===== config.mk =====
export PLATFORM = ihp-sg13g2
export DESIGN_NAME = enc4_to_2_seq
export DESIGN_NICKNAME = d
export VERILOG_FILES = /design/src/rtl/enc_dec_pkg.sv /design/src/rtl/enc4_sel.sv /design/src/rtl/enc4_to_2_seq.sv
export SDC_FILE = /design/constraint.sdc
export NUM_CORES = 1
export LEC_CHECK = 0
export ABC_AREA = 1
export BUFFER_PORTS_ARGS = -buffer_cell sg13g2_buf_2
export CORE_AREA = 18 18 81 84
export DETAILED_ROUTE_END_ITERATION = 8
export DIE_AREA = 0 0 99 102
export HOLD_SLACK_MARGIN = 0.12
export PLACE_DENSITY = 0.38
export SYNTH_ARGS = -nofsm -noshare
export SYNTH_HDL_FRONTEND = slang
export SYNTH_SLANG_ARGS = --single-unit

===== constraint.sdc =====
create_clock -name clk -period 1.2 [get_ports clk]
set_input_delay 0.06 -clock clk [delete_from_list [all_inputs] [get_ports clk]]
set_output_delay 0.06 -clock clk [all_outputs]
set_load 0.1 [all_outputs]

===== src/rtl/enc_dec_pkg.sv =====
// ---------------------------------------------------------------------------
// enc_dec_pkg
// Shared definitions for the 4-to-2 encoder and its companion 2-to-4 decoder.
//   enc_state_t  : encoder handshake FSM states (IDLE, HOLD)
//   CODE_D0..3   : 2-bit codes for request lines D0..D3
//   onehot2()    : 2-bit code -> 4-bit one-hot. The encoder uses it to clear
//                  the served request; the decoder model uses it for decoding.
// ---------------------------------------------------------------------------
package enc_dec_pkg;

    typedef enum logic [0:0] {
        IDLE = 1'b0,
        HOLD = 1'b1
    } enc_state_t;

    localparam logic [1:0] CODE_D0 = 2'b00;
    localparam logic [1:0] CODE_D1 = 2'b01;
    localparam logic [1:0] CODE_D2 = 2'b10;
    localparam logic [1:0] CODE_D3 = 2'b11;

    function automatic logic [3:0] onehot2(input logic [1:0] code);
        logic [3:0] oh;
        oh = 4'b0000;
        oh[code] = 1'b1;
        return oh;
    endfunction

endpackage


===== src/rtl/enc4_sel.sv =====
// ---------------------------------------------------------------------------
// enc4_sel
// Combinational request selector for enc4_to_2_seq.
// Configuration macro: ENC_ROUND_ROBIN_EN
//   defined   : round-robin. The search starts below the last served index
//               (ptr-1, ptr-2, ptr-3, ptr, all mod 4). HI_FIRST is ignored.
//   undefined : fixed priority. HI_FIRST=1 makes D3 highest, HI_FIRST=0
//               makes D0 highest. ptr is ignored.
// Ports:
//   pending [3:0] in  : candidate request vector
//   ptr     [1:0] in  : last served index (round-robin only)
//   code    [1:0] out : code of the selected request (CODE_D0 when none)
//   any           out : at least one request pending
// ---------------------------------------------------------------------------
module enc4_sel
    import enc_dec_pkg::*;
#(
    parameter int HI_FIRST = 1
) (
    input  logic [3:0] pending,
    input  logic [1:0] ptr,
    output logic [1:0] code,
    output logic       any
);

    assign any = |pending;

`ifdef ENC_ROUND_ROBIN_EN
    logic unused_hi;
    assign unused_hi = (HI_FIRST != 0);

    logic [1:0] idx;
    logic       found;

    always_comb begin
        code  = CODE_D0;
        idx   = 2'b00;
        found = 1'b0;
        // Walk downward from ptr-1. The last served index is tried last.
        for (int k = 1; k <= 4; k++) begin
            idx = ptr - 2'(k);
            if (!found && pending[idx]) begin
                code  = idx;
                found = 1'b1;
            end
        end
    end
`else
    logic unused_ptr;
    assign unused_ptr = ^ptr;

    always_comb begin
        code = CODE_D0;
        if (HI_FIRST != 0) begin
            if (pending[3])      code = CODE_D3;
            else if (pending[2]) code = CODE_D2;
            else if (pending[1]) code = CODE_D1;
            else                 code = CODE_D0;
        end else begin
            if (pending[0])      code = CODE_D0;
            else if (pending[1]) code = CODE_D1;
            else if (pending[2]) code = CODE_D2;
            else if (pending[3]) code = CODE_D3;
        end
    end
`endif

endmodule


===== src/rtl/enc4_to_2_seq.sv =====
// ---------------------------------------------------------------------------
// enc4_to_2_seq
// Registered 4-to-2 priority encoder with a valid/ready output handshake.
// Requests on D3..D0 are captured into PEND while E=1. The selected request's
// code is presented on {A,B} with V. {A,B,V} can drive {A,B,E} of dec2_to_4
// directly.
// Configuration macro: ENC_ROUND_ROBIN_EN (round-robin selection, see enc4_sel)
// Parameters:
//   HI_FIRST : 1 = D3 has highest fixed priority, 0 = D0 has highest
//   STICKY   : 1 = requests are held in PEND until served,
//              0 = PEND is reloaded from D on every cycle
// Ports:
//   clk, rst : clock (rising edge), asynchronous active-high reset
//   E        : request enable; D3..D0 are sampled only while E=1
//   D0..D3   : request lines
//   RDY      : the consumer takes {A,B} on any edge where V & RDY
//   A, B     : code MSB / LSB
//   V        : {A,B} valid
//   PEND     : pending request vector, bit i = Di
// Handshake: {A,B} are stable while V=1 and RDY=0. A transfer happens on
// every edge where V & RDY. A higher-priority arrival never replaces a code
// that has not yet been accepted. The FSM state is the internal signal
// state_q; V is decoded from it.
// ---------------------------------------------------------------------------
module enc4_to_2_seq
    import enc_dec_pkg::*;
#(
    parameter int HI_FIRST = 1,
    parameter int STICKY   = 1
) (
    input  logic       clk,
    input  logic       rst,
    input  logic       E,
    input  logic       D0,
    input  logic       D1,
    input  logic       D2,
    input  logic       D3,
    input  logic       RDY,
    output logic       A,
    output logic       B,
    output logic       V,
    output logic [3:0] PEND
);

    enc_state_t state_q, state_d;
    logic [3:0] pend_q, pend_d;
    logic [1:0] code_q;
    logic [1:0] sel_code;
    logic [1:0] sel_ptr;
    logic [1:0] ptr_q;
    logic [3:0] sel_in;
    logic [3:0] set_v, clr_v;
    logic       sel_any;
    logic       hs;
    logic       load;

    assign hs    = (state_q == HOLD) && RDY;
    assign set_v = E ? {D3, D2, D1, D0} : 4'b0000;
    assign clr_v = hs ? onehot2(code_q) : 4'b0000;

    // The set term is applied after the clear, so a re-arriving request wins.
    always_comb begin
        pend_d = set_v;
        if (STICKY != 0) pend_d = (pend_q & ~clr_v) | set_v;
    end

    // In IDLE the selector looks at the registered vector, which gives the
    // two-cycle request-to-valid latency. On a HOLD handshake it looks at the
    // post-update vector so that the next code can follow back-to-back.
    assign sel_in = (state_q == HOLD) ? pend_d : pend_q;

`ifdef ENC_ROUND_ROBIN_EN
    // On a handshake the index being served becomes the new "last served"
    // index in this same cycle, ahead of the pointer register update.
    assign sel_ptr = hs ? code_q : ptr_q;
`else
    assign sel_ptr = 2'b00;
`endif

    enc4_sel #(
        .HI_FIRST(HI_FIRST)
    ) u_sel (
        .pending(sel_in),
        .ptr    (sel_ptr),
        .code   (sel_code),
        .any    (sel_any)
    );

    always_comb begin
        state_d = state_q;
        load    = 1'b0;
        case (state_q)
            IDLE: begin
                if (sel_any) begin
                    load    = 1'b1;
                    state_d = HOLD;
                end
            end
            HOLD: begin
                if (RDY) begin
                    if (sel_any) load    = 1'b1;
                    else         state_d = IDLE;
                end
            end
            default: state_d = IDLE;
        endcase
    end

    always_ff @(posedge clk or posedge rst) begin
        if (rst) begin
            state_q <= IDLE;
            pend_q  <= 4'b0000;
            code_q  <= CODE_D0;
        end else begin
            state_q <= state_d;
            pend_q  <= pend_d;
            if (load) code_q <= sel_code;
        end
    end

`ifdef ENC_ROUND_ROBIN_EN
    always_ff @(posedge clk or posedge rst) begin
        if (rst)     ptr_q <= 2'b00;
        else if (hs) ptr_q <= code_q;
    end
`else
    assign ptr_q = 2'b00;
    logic unused_ptr_q;
    assign unused_ptr_q = ^ptr_q;
`endif

    assign A    = code_q[1];
    assign B    = code_q[0];
    assign V    = (state_q == HOLD);
    assign PEND = pend_q;

endmodule


==> run summary, run 1 <==
Post-Syn Nets: 69
First-pass DRT Iterations: 4
Clk Latency, worst-skew pair: 0.15 ns
FP Rows: 17
setup slack, reg-to-reg: 0.17 ns
placed insts: 75
clock power share: 14.4%
max_cap viols: 0
maximum VDD drop: 0.005041 V
synth top area cells: dfrbpq_1 40%, nand2_1 17%, nand2_2 17%
most frequent cells after synthesis: 20 x nand2_1, 13 x nand2_2, 7 x dfrbpq_1, 7 x inv_1, 3 x nand3_1
area of the mapped netlist: 851.0 um2
Pint: 0.4803 mW
HP Start: E
pre-CTS WS: 0.1763 ns
multi-input logic area: 424.6 um2
GPL Wtd Cong: 0.4753
initial DRC count: 10
Fmax: 970.7 MHz
critical-path maximum fanout: 8
final count of hold timing violations: 0
slowest CP cell: dfrbpq_2
worst relative slew slack: 91.31%
core area: 4010 um2
worst min-delay path class: in -> reg
I/O Pins: 15
hold depth: 3
max-fanout violation count: 0
hold_buf cts: 4
first-pass GRT wire length: 2692 um
Via density: 5.024
Area growth syn-to-layout: 22.60%
pin count of the biggest net entering global routing: 9
Root Buffer: buf_2
CTS H-tree lvls: 1
Tapcells: 0
final setup vio count: 0
Setup TNS: 0 ns
post-route ant nets: 0
Final Util: 26.02%
Max Slew Vio Count: 0
Num Clock Sinks: 7
CP endpoint kind: flop
R2R cell count: 12
PwrDens: 740.9 nW/um2
Critical R2R Launch: V$_DFF_PP0_
Tcrit/Tclk final: 85.85%
wire per inst: 20.95 um
Yosys top cell by area: dfrbpq_1
diode count: 0
Logic pwr share: 37.4%
WL final: 1739 um
count leader, synth: nand2_1
FF+latch count, synth: 7
Port Buffers: 14
Die Area: 10100 um2
Layout Skew: 0.002929 ns
Worst setup startpoint: V$_DFF_PP0_
drc violations: 0
initial antenna violation count: 0
cell mode on critical path: nand2_2
vias in the first global route: 430
Worst Setup Start Kind: flop
fraction of layout cells with a size suffix above 1: 45.78%
Slew @ Worst Pin: 0.2178 ns
CP arrival: 1.07 ns
fin nets: 92
status: finished, final reports clean
fin cells: 83
switching power total: 0.2925 mW
clock-pin slew on the worst setup and hold paths: 0.05 ns
Register Area: 348.4 um2
Crit path largest cell delay: 0.25 ns
post-synthesis sequential area ratio: 40.30%
RSZ-0062 raised after global routing: no
ys flop type: dfrbpq_1
count of different cell masters after synthesis: 14
critical path cell sequence: nand2_2 -> nor2b_2 -> nand2_2 -> nand2_2 -> nand2_2 -> nand2_2 -> nand2_2 -> nor2_2 -> nand2_2 -> nand2_2 -> nand2_1 -> nand2_1
TritonCTS clock tree: done
Die H: 102 um
cell leakage power: 186.6 nW
CTS resizes: 0
Worst Path Class, Setup: reg -> reg
Synth top area share: 40.30%
R2R Path End: code_q[1]$_DFFE_PP0P_
GRT Overall Usage: 2.743%
WP data required: 1.24 ns
Die Span X: 99 um
Post-CTS Setup Inserts: 0
Filler Cell Count: 304
switch share: 37.84%
Flop pwr share: 48.2%
Vias: 417
CTS Buffer Depth: 2
Hold EP: PEND[0]$_DFF_PP0_
total CTS buffers: 3
PnR worst setup slack: 0.1699 ns
DPL Wire Length: 1380 um
min Tclk post-route: 1.030 ns
GRT overflow: 0
Synth warnings: 1
Gate Count Post-Synth: 61
Initial Utilization: 21.22%
Avg Inst Size Synth: 13.95 um2
-- per-stage QoR --
| step | power [mW] | hold WS, ns | area [um2] |
|---|---|---|---|
| 3_5_place_dp | 0.6622 | 0.2592 | 945.3 |
| 3_3_place_gp | 0.6622 | 0.2487 | 945.3 |
| 5_1_grt | 0.8203 | 0.1290 | 1043 |
| 2_1_floorplan | 0.6022 | 0.1726 | 856.4 |
| 6_report | 0.7730 | 0.1230 | 1043 |
| 4_1_cts | 0.7830 | 0.1269 | 1043 |
-- how the worst max path moves through the flow --
stage          slack [ns]                    end  cells after the start
4_1_cts              0.15  code_q[1]$_DFFE_PP0P_                     12
6_report             0.17  code_q[1]$_DFFE_PP0P_                     12
5_1_grt              0.04  code_q[1]$_DFFE_PP0P_                     10
3_3_place_gp         0.17  code_q[0]$_DFFE_PP0P_                     12
2_1_floorplan        0.02  code_q[0]$_DFFE_PP0P_                     13
3_5_place_dp         0.18  code_q[0]$_DFFE_PP0P_                     12
-- power by group through the flow --
stage	Combinational (mW)	Sequential (mW)	Clock, mW
global placement	0.285	0.377	0
finish	0.289	0.373	0.111
floorplan	0.0944	0.508	0
detailed placement	0.284	0.378	0
global route	0.311	0.377	0.132
CTS	0.293	0.373	0.117
-- flip-flops by register name, indices dropped and copies added (netlist names) --
signal	flops
PEND	4
code_q	2
V	1
-- cell usage in the layout (no fill, tap or decap), drive strengths merged --
cell type	Yosys	final
nand2	33	33
buf	1	18
inv	7	8
dfrbpq	7	7
dlygate4sd3	0	4
nand3	3	3
nor2	3	3
o21ai	2	2
nand2b	2	2
nand4	1	1
nor3	1	1
nor2b	1	1
-- metal layers --
metal / wire (um) / share of wire, % / GRT usage [%]
Metal2: 893 / 51 / 6.159
Metal3: 835 / 48 / 4.905
Metal4: 10 / 0.58 / 0
Metal5: 0 / 0 / 0
-- cells by family (layout without fill, tap and decap cells) --
| logic type | after synthesis | after routing | synth area share (%) |
|---|---|---|---|
| and+or+nand+nor | 44 | 44 | 47.76 |
| DFF | 7 | 7 | 40.30 |
| AOI/OAI and AO/OA | 2 | 2 | 2.132 |
| buffers and inverters | 8 | 30 | 9.808 |
-- cell type report --
class,count,area share (%)
Multi-Input combinational cell,46,40.70
Sequential cell,7,33.39
Clock inverter,1,0.5217
Timing Repair Buffer,19,19.13
Inverter,7,3.652
Clock buffer,3,2.609
-- critical path: cells and delay by family, from the launching register on --
family	cells	cell delay, ns
flip-flops	1	0.25
AND/OR/NAND/NOR	12	0.68
Note: power is estimated with default switching activity, not from simulation.
==> run 2, diff against run 1 <==
- CTS_CLUSTER_SIZE: default -> 5
- SETUP_SLACK_MARGIN: default -> 0.2
==> run summary, run 2 (synthesis results as in run 1) <==
initial antenna violation count: 0
Tcrit/Tclk final: 82.54%
Layout Skew: 0.008510 ns
Vias: 447
final setup vio count: 0
pin count of the biggest net entering global routing: 8
Fmax: 1010 MHz
GRT Overall Usage: 2.618%
fin cells: 97
Setup TNS: 0 ns
DPL Wire Length: 1344 um
cell leakage power: 180.4 nW
Die Span X: 99 um
Area growth syn-to-layout: 38.38%
PwrDens: 696.8 nW/um2
Hold WS: 0.1260 ns
Die H: 102 um
CP arrival: 1.02 ns
Initial Utilization: 21.22%
Register Area: 348.4 um2
WL Metal2: 983 um
CP endpoint kind: flop
maximum VDD drop: 0.002468 V
TritonCTS clock tree: done
total CTS buffers: 3
Metal4 WL: 25 um
Via density: 4.608
Worst setup startpoint: code_q[0]$_DFFE_PP0P_
Num Clock Sinks: 7
Filler Cell Count: 294
status: finished, final reports clean
min Tclk post-route: 0.9905 ns
Root Buffer: buf_2
wire per inst: 18.76 um
worst min-delay path class: in -> reg
core area: 4010 um2
drc violations: 0
clock-pin slew on the worst setup and hold paths: 0.05 ns
post-route ant nets: 0
first-pass GRT wire length: 2649 um
final count of hold timing violations: 0
RSZ-0062 raised after global routing: yes
WL final: 1820 um
CTS Buffer Depth: 2
commonest cells after routing, fill and taps aside: 18 x buf_2, 17 x nand2_2, 16 x nand2_1
Slew @ Worst Pin: 0.2143 ns
Max Slew Vio Count: 0
FP Rows: 17
HP Start: E
Final Util: 29.37%
max reg flops: 4
Worst Setup Start Kind: flop
Worst Path Class, Setup: reg -> reg
I/O Pins: 15
CTS H-tree lvls: 1
R2R Path End: code_q[0]$_DFFE_PP0P_
GPL Wtd Cong: 0.4602
max-fanout violation count: 0
hold depth: 3
R2R cell count: 12
fin nets: 106
critical-path maximum fanout: 3
setup slack, reg-to-reg: 0.21 ns
WP data required: 1.23 ns
Tapcells: 0
placed insts: 75
GRT overflow: 0
Metal3 wire length: 812 um
fraction of layout cells with a size suffix above 1: 46.39%
Critical R2R Launch: code_q[0]$_DFFE_PP0P_
First-pass DRT Iterations: 3
Clk Latency, worst-skew pair: 0.15 ns
Hold EP: PEND[1]$_DFF_PP0_
Die Area: 10100 um2
Final Power: 0.8205 mW
vias in the first global route: 449
multi-input logic area: 439.1 um2
worst relative slew slack: 91.45%
Port Buffers: 14
diode count: 0
initial DRC count: 23
max_cap viols: 0
commonest non-fill, non-tap cell in the layout: buf_2
run 2: worst max path at each step:
stage / endpoint / slack (ns) / cells after the start
detailed placement: code_q[0]$_DFFE_PP0P_ / 0.17 / 11
floorplan: code_q[0]$_DFFE_PP0P_ / 0.03 / 13
global placement: code_q[1]$_DFFE_PP0P_ / 0.14 / 11
finish: code_q[0]$_DFFE_PP0P_ / 0.21 / 12
global route: code_q[0]$_DFFE_PP0P_ / 0.1 / 11
CTS: code_q[0]$_DFFE_PP0P_ / 0.20 / 12
run 2: worst max-delay path: stages (launching register included):
cell	delay, ns
dfrbpq_2	0.21
buf_1	0.08
buf_1	0.08
nand2_2	0.04
nand2_2	0.04
nand2_2	0.04
nand2_2	0.05
nand2_2	0.04
buf_1	0.07
nand2_1	0.05
nand2_1	0.04
nand3_1	0.10
nand2_2	0.05
run 2: layer usage:
metal	global-route usage, %	vias to the layer above	share of wire (%)
Metal2	5.501	181	54
Metal5	0	-	0
Metal1	-	262	-
Metal3	4.980	4	45
Metal4	0	0	1.4
run 2: area by class of cell:
cell class | instances | area share (%)
multi-input combinational | 46 | 37.29
inverter | 7 | 3.852
clock buffer | 3 | 2.311
timing repair buffer | 33 | 26.50
sequential | 7 | 29.58
clock inverter | 1 | 0.4622
run 2: repair_timing:
action | 4_1_cts | 5_1_grt
setup endpoints to repair | 2 | 3
setup buffers | 2 | 11
hold endpoints to repair | 4 | 0
resized for setup | 2 | 6
pin swaps | 1 | 6
gates cloned | 0 | 0
hold buffers | 5 | 0
run 2: through the flow:
step                worst slack, ns  instance area, um2
CTS                          0.2010                1080
floorplan                   0.02518               856.4
global route                0.09730                1178
detailed placement           0.1673               945.3
finish                       0.2095                1178
global placement             0.1424               945.3
run 2: report_power, final:
group          internal [mW]  switching [mW]
combinational          0.107           0.231
clock                 0.0519          0.0570
sequential             0.352          0.0208
==> run 3, diff against run 2 <==
- ABC_AREA: 1 -> 0
- PLACE_DENSITY: 0.38 -> 0.33
- clock period: 1.2 -> 1.05 ns (I/O delays scaled with it)
==> run summary, run 3 <==
Critical Path Sink: code_q[0]$_DFFE_PP0P_
First-pass DRT Iterations: 4
post-route ant nets: 0
final count of hold timing violations: 0
post-synthesis sequential area ratio: 50.81%
CP endpoint kind: flop
Initial Utilization: 16.83%
Layout Skew: 0.004006 ns
CTS H-tree lvls: 1
min Tclk post-route: 0.9023 ns
Placed Area: 814.7 um2
Worst Setup Start Kind: flop
count leader, synth: nand2_1
Port Buffers: 14
GRT Overall Usage: 2.847%
Register Area: 348.4 um2
Max Slew Vio Count: 0
commonest non-fill, non-tap cell in the layout: buf_2
FF+latch count, synth: 7
max_cap viols: 0
Filler Cell Count: 301
Worst setup startpoint: code_q[1]$_DFFE_PP0P_
cell leakage power: 188.8 nW
core area: 4010 um2
Slew @ Worst Pin: 0.2185 ns
FP Rows: 17
R2R Path End: code_q[0]$_DFFE_PP0P_
Gate Count Post-Synth: 46
pre-CTS WS: 0.08479 ns
placed insts: 61
Tcrit/Tclk final: 85.93%
CTS Buffer Depth: 2
Root Buffer: buf_2
CP arrival: 0.93 ns
WP data required: 1.08 ns
Setup TNS: 0 ns
setup slack, reg-to-reg: 0.15 ns
TritonCTS clock tree: done
synth top area cells: dfrbpq_1 51%, nand2_1 13%, o21ai_1 8.1%
commonest cells after routing, fill and taps aside: 18 x buf_2, 10 x nand2_1, 9 x buf_1
fin cells: 78
Via density: 5.167
Critical R2R Launch: code_q[1]$_DFFE_PP0P_
Tapcells: 0
Synth top area share: 50.81%
Avg Inst Size Synth: 14.67 um2
Synth warnings: 1
GRT overflow: 0
I/O Pins: 15
max reg flops: 4
RSZ-0062 raised after global routing: yes
R2R cell count: 5
pin count of the biggest net entering global routing: 8
max-fanout violation count: 0
fraction of layout cells with a size suffix above 1: 34.62%
fin nets: 87
total CTS buffers: 3
Die Area: 10100 um2
Clk Latency, worst-skew pair: 0.15 ns
Die H: 102 um
Fmax: 1108 MHz
wire per inst: 23.22 um
diode count: 0
Worst Path Class, Setup: reg -> reg
initial DRC count: 19
multi-input logic area: 333.9 um2
worst min-delay path class: in -> reg
Post-Syn Nets: 54
initial antenna violation count: 0
DPL Wire Length: 1368 um
PwrDens: 938.9 nW/um2
Num Clock Sinks: 7
HP Start: D3
count of different cell masters after synthesis: 14
most frequent cells after synthesis: 12 x nand2_1, 7 x dfrbpq_1, 6 x o21ai_1
PnR worst setup slack: 0.1477 ns
Vias: 403
Finished Cell Area: 999.7 um2
WL final: 1811 um
first-pass GRT wire length: 2937 um
vias in the first global route: 455
worst relative slew slack: 91.29%
Yosys top cell by area: dfrbpq_1
GPL Wtd Cong: 0.4717
status: finished, final reports clean
maximum VDD drop: 0.002683 V
critical-path maximum fanout: 5
ys flop type: dfrbpq_1
Area growth syn-to-layout: 48.12%
area of the mapped netlist: 675.0 um2
clock-pin slew on the worst setup and hold paths: 0.05 ns
drc violations: 0
final setup vio count: 0
Die Span X: 99 um
[run 3: cell count changes after synthesis, moves of 2 or more]
cell	before	now
nor2_2	2	0
inv_1	7	3
nand2_1	20	12
or2_1	0	3
o21ai_1	2	6
a22oi_1	0	2
nand2_2	13	0
a21oi_1	0	3
and2_1	0	2
[run 3: through the flow]
step / utilization [%] / power [mW] / hold slack [ns]
5_1_grt: 24.93 / 0.9913 / 0.1315
6_report: 24.93 / 0.9387 / 0.1314
3_3_place_gp: 20.32 / 0.7777 / 0.2415
4_1_cts: 24.34 / 0.9386 / 0.1255
2_1_floorplan: - / 0.6875 / 0.1514
3_5_place_dp: 20.32 / 0.7754 / 0.2401
[run 3: kinds of logic after synthesis]
kind of cell / count (synthesis) / share of synthesized area (%)
buf+inv: 3 / 2.420
simple gates: 25 / 31.46
compound gates: 11 / 15.31
flops: 7 / 50.81
[run 3: area by class of cell]
type	instances	share of cell area [%]
Clock buffer	3	2.722
Clock inverter	1	0.5445
Inverter	3	1.815
Multi-Input combinational cell	36	33.39
Sequential cell	7	34.85
Timing Repair Buffer	28	26.68
[run 3: timing repair]
action	CTS	global route
hold buffers	4	0
setup buffers	7	2
endpoints found under the setup margin	3	3
gates resized for setup	4	3
pin swaps	7	6
endpoints found under the hold margin	3	0
gates cloned	0	0
[run 3: metal layers]
metal / wire length [um] / vias up / global-route usage [%]
Metal4: 6 / 0 / 0
Metal5: 0 / - / 0
Metal3: 709 / 4 / 3.753
Metal1: - / 227 / -
Metal2: 1094 / 172 / 8.087
[run 3: worst max-delay path, cell delays in order (launching register included)]
cell	delay (ns)
dfrbpq_2	0.20
or2_1	0.11
o21ai_1	0.16
and4_1	0.19
o21ai_1	0.06
o21ai_1	0.05
[run 3: worst min-delay path by stage]
stage | to | slack (ns) | cells after the start
2_1_floorplan | PEND[0]$_DFF_PP0_ | 0.15 | 2
3_3_place_gp | PEND[2]$_DFF_PP0_ | 0.24 | 3
3_5_place_dp | PEND[1]$_DFF_PP0_ | 0.24 | 3
4_1_cts | PEND[3]$_DFF_PP0_ | 0.13 | 3
5_1_grt | PEND[3]$_DFF_PP0_ | 0.13 | 3
6_report | PEND[3]$_DFF_PP0_ | 0.13 | 3
[run 3: power by group]
group | switching, mW | internal (mW)
sequential | 0.0241 | 0.412
clock | 0.0646 | 0.0593
combinational | 0.274 | 0.104
total | 0.363 | 0.575
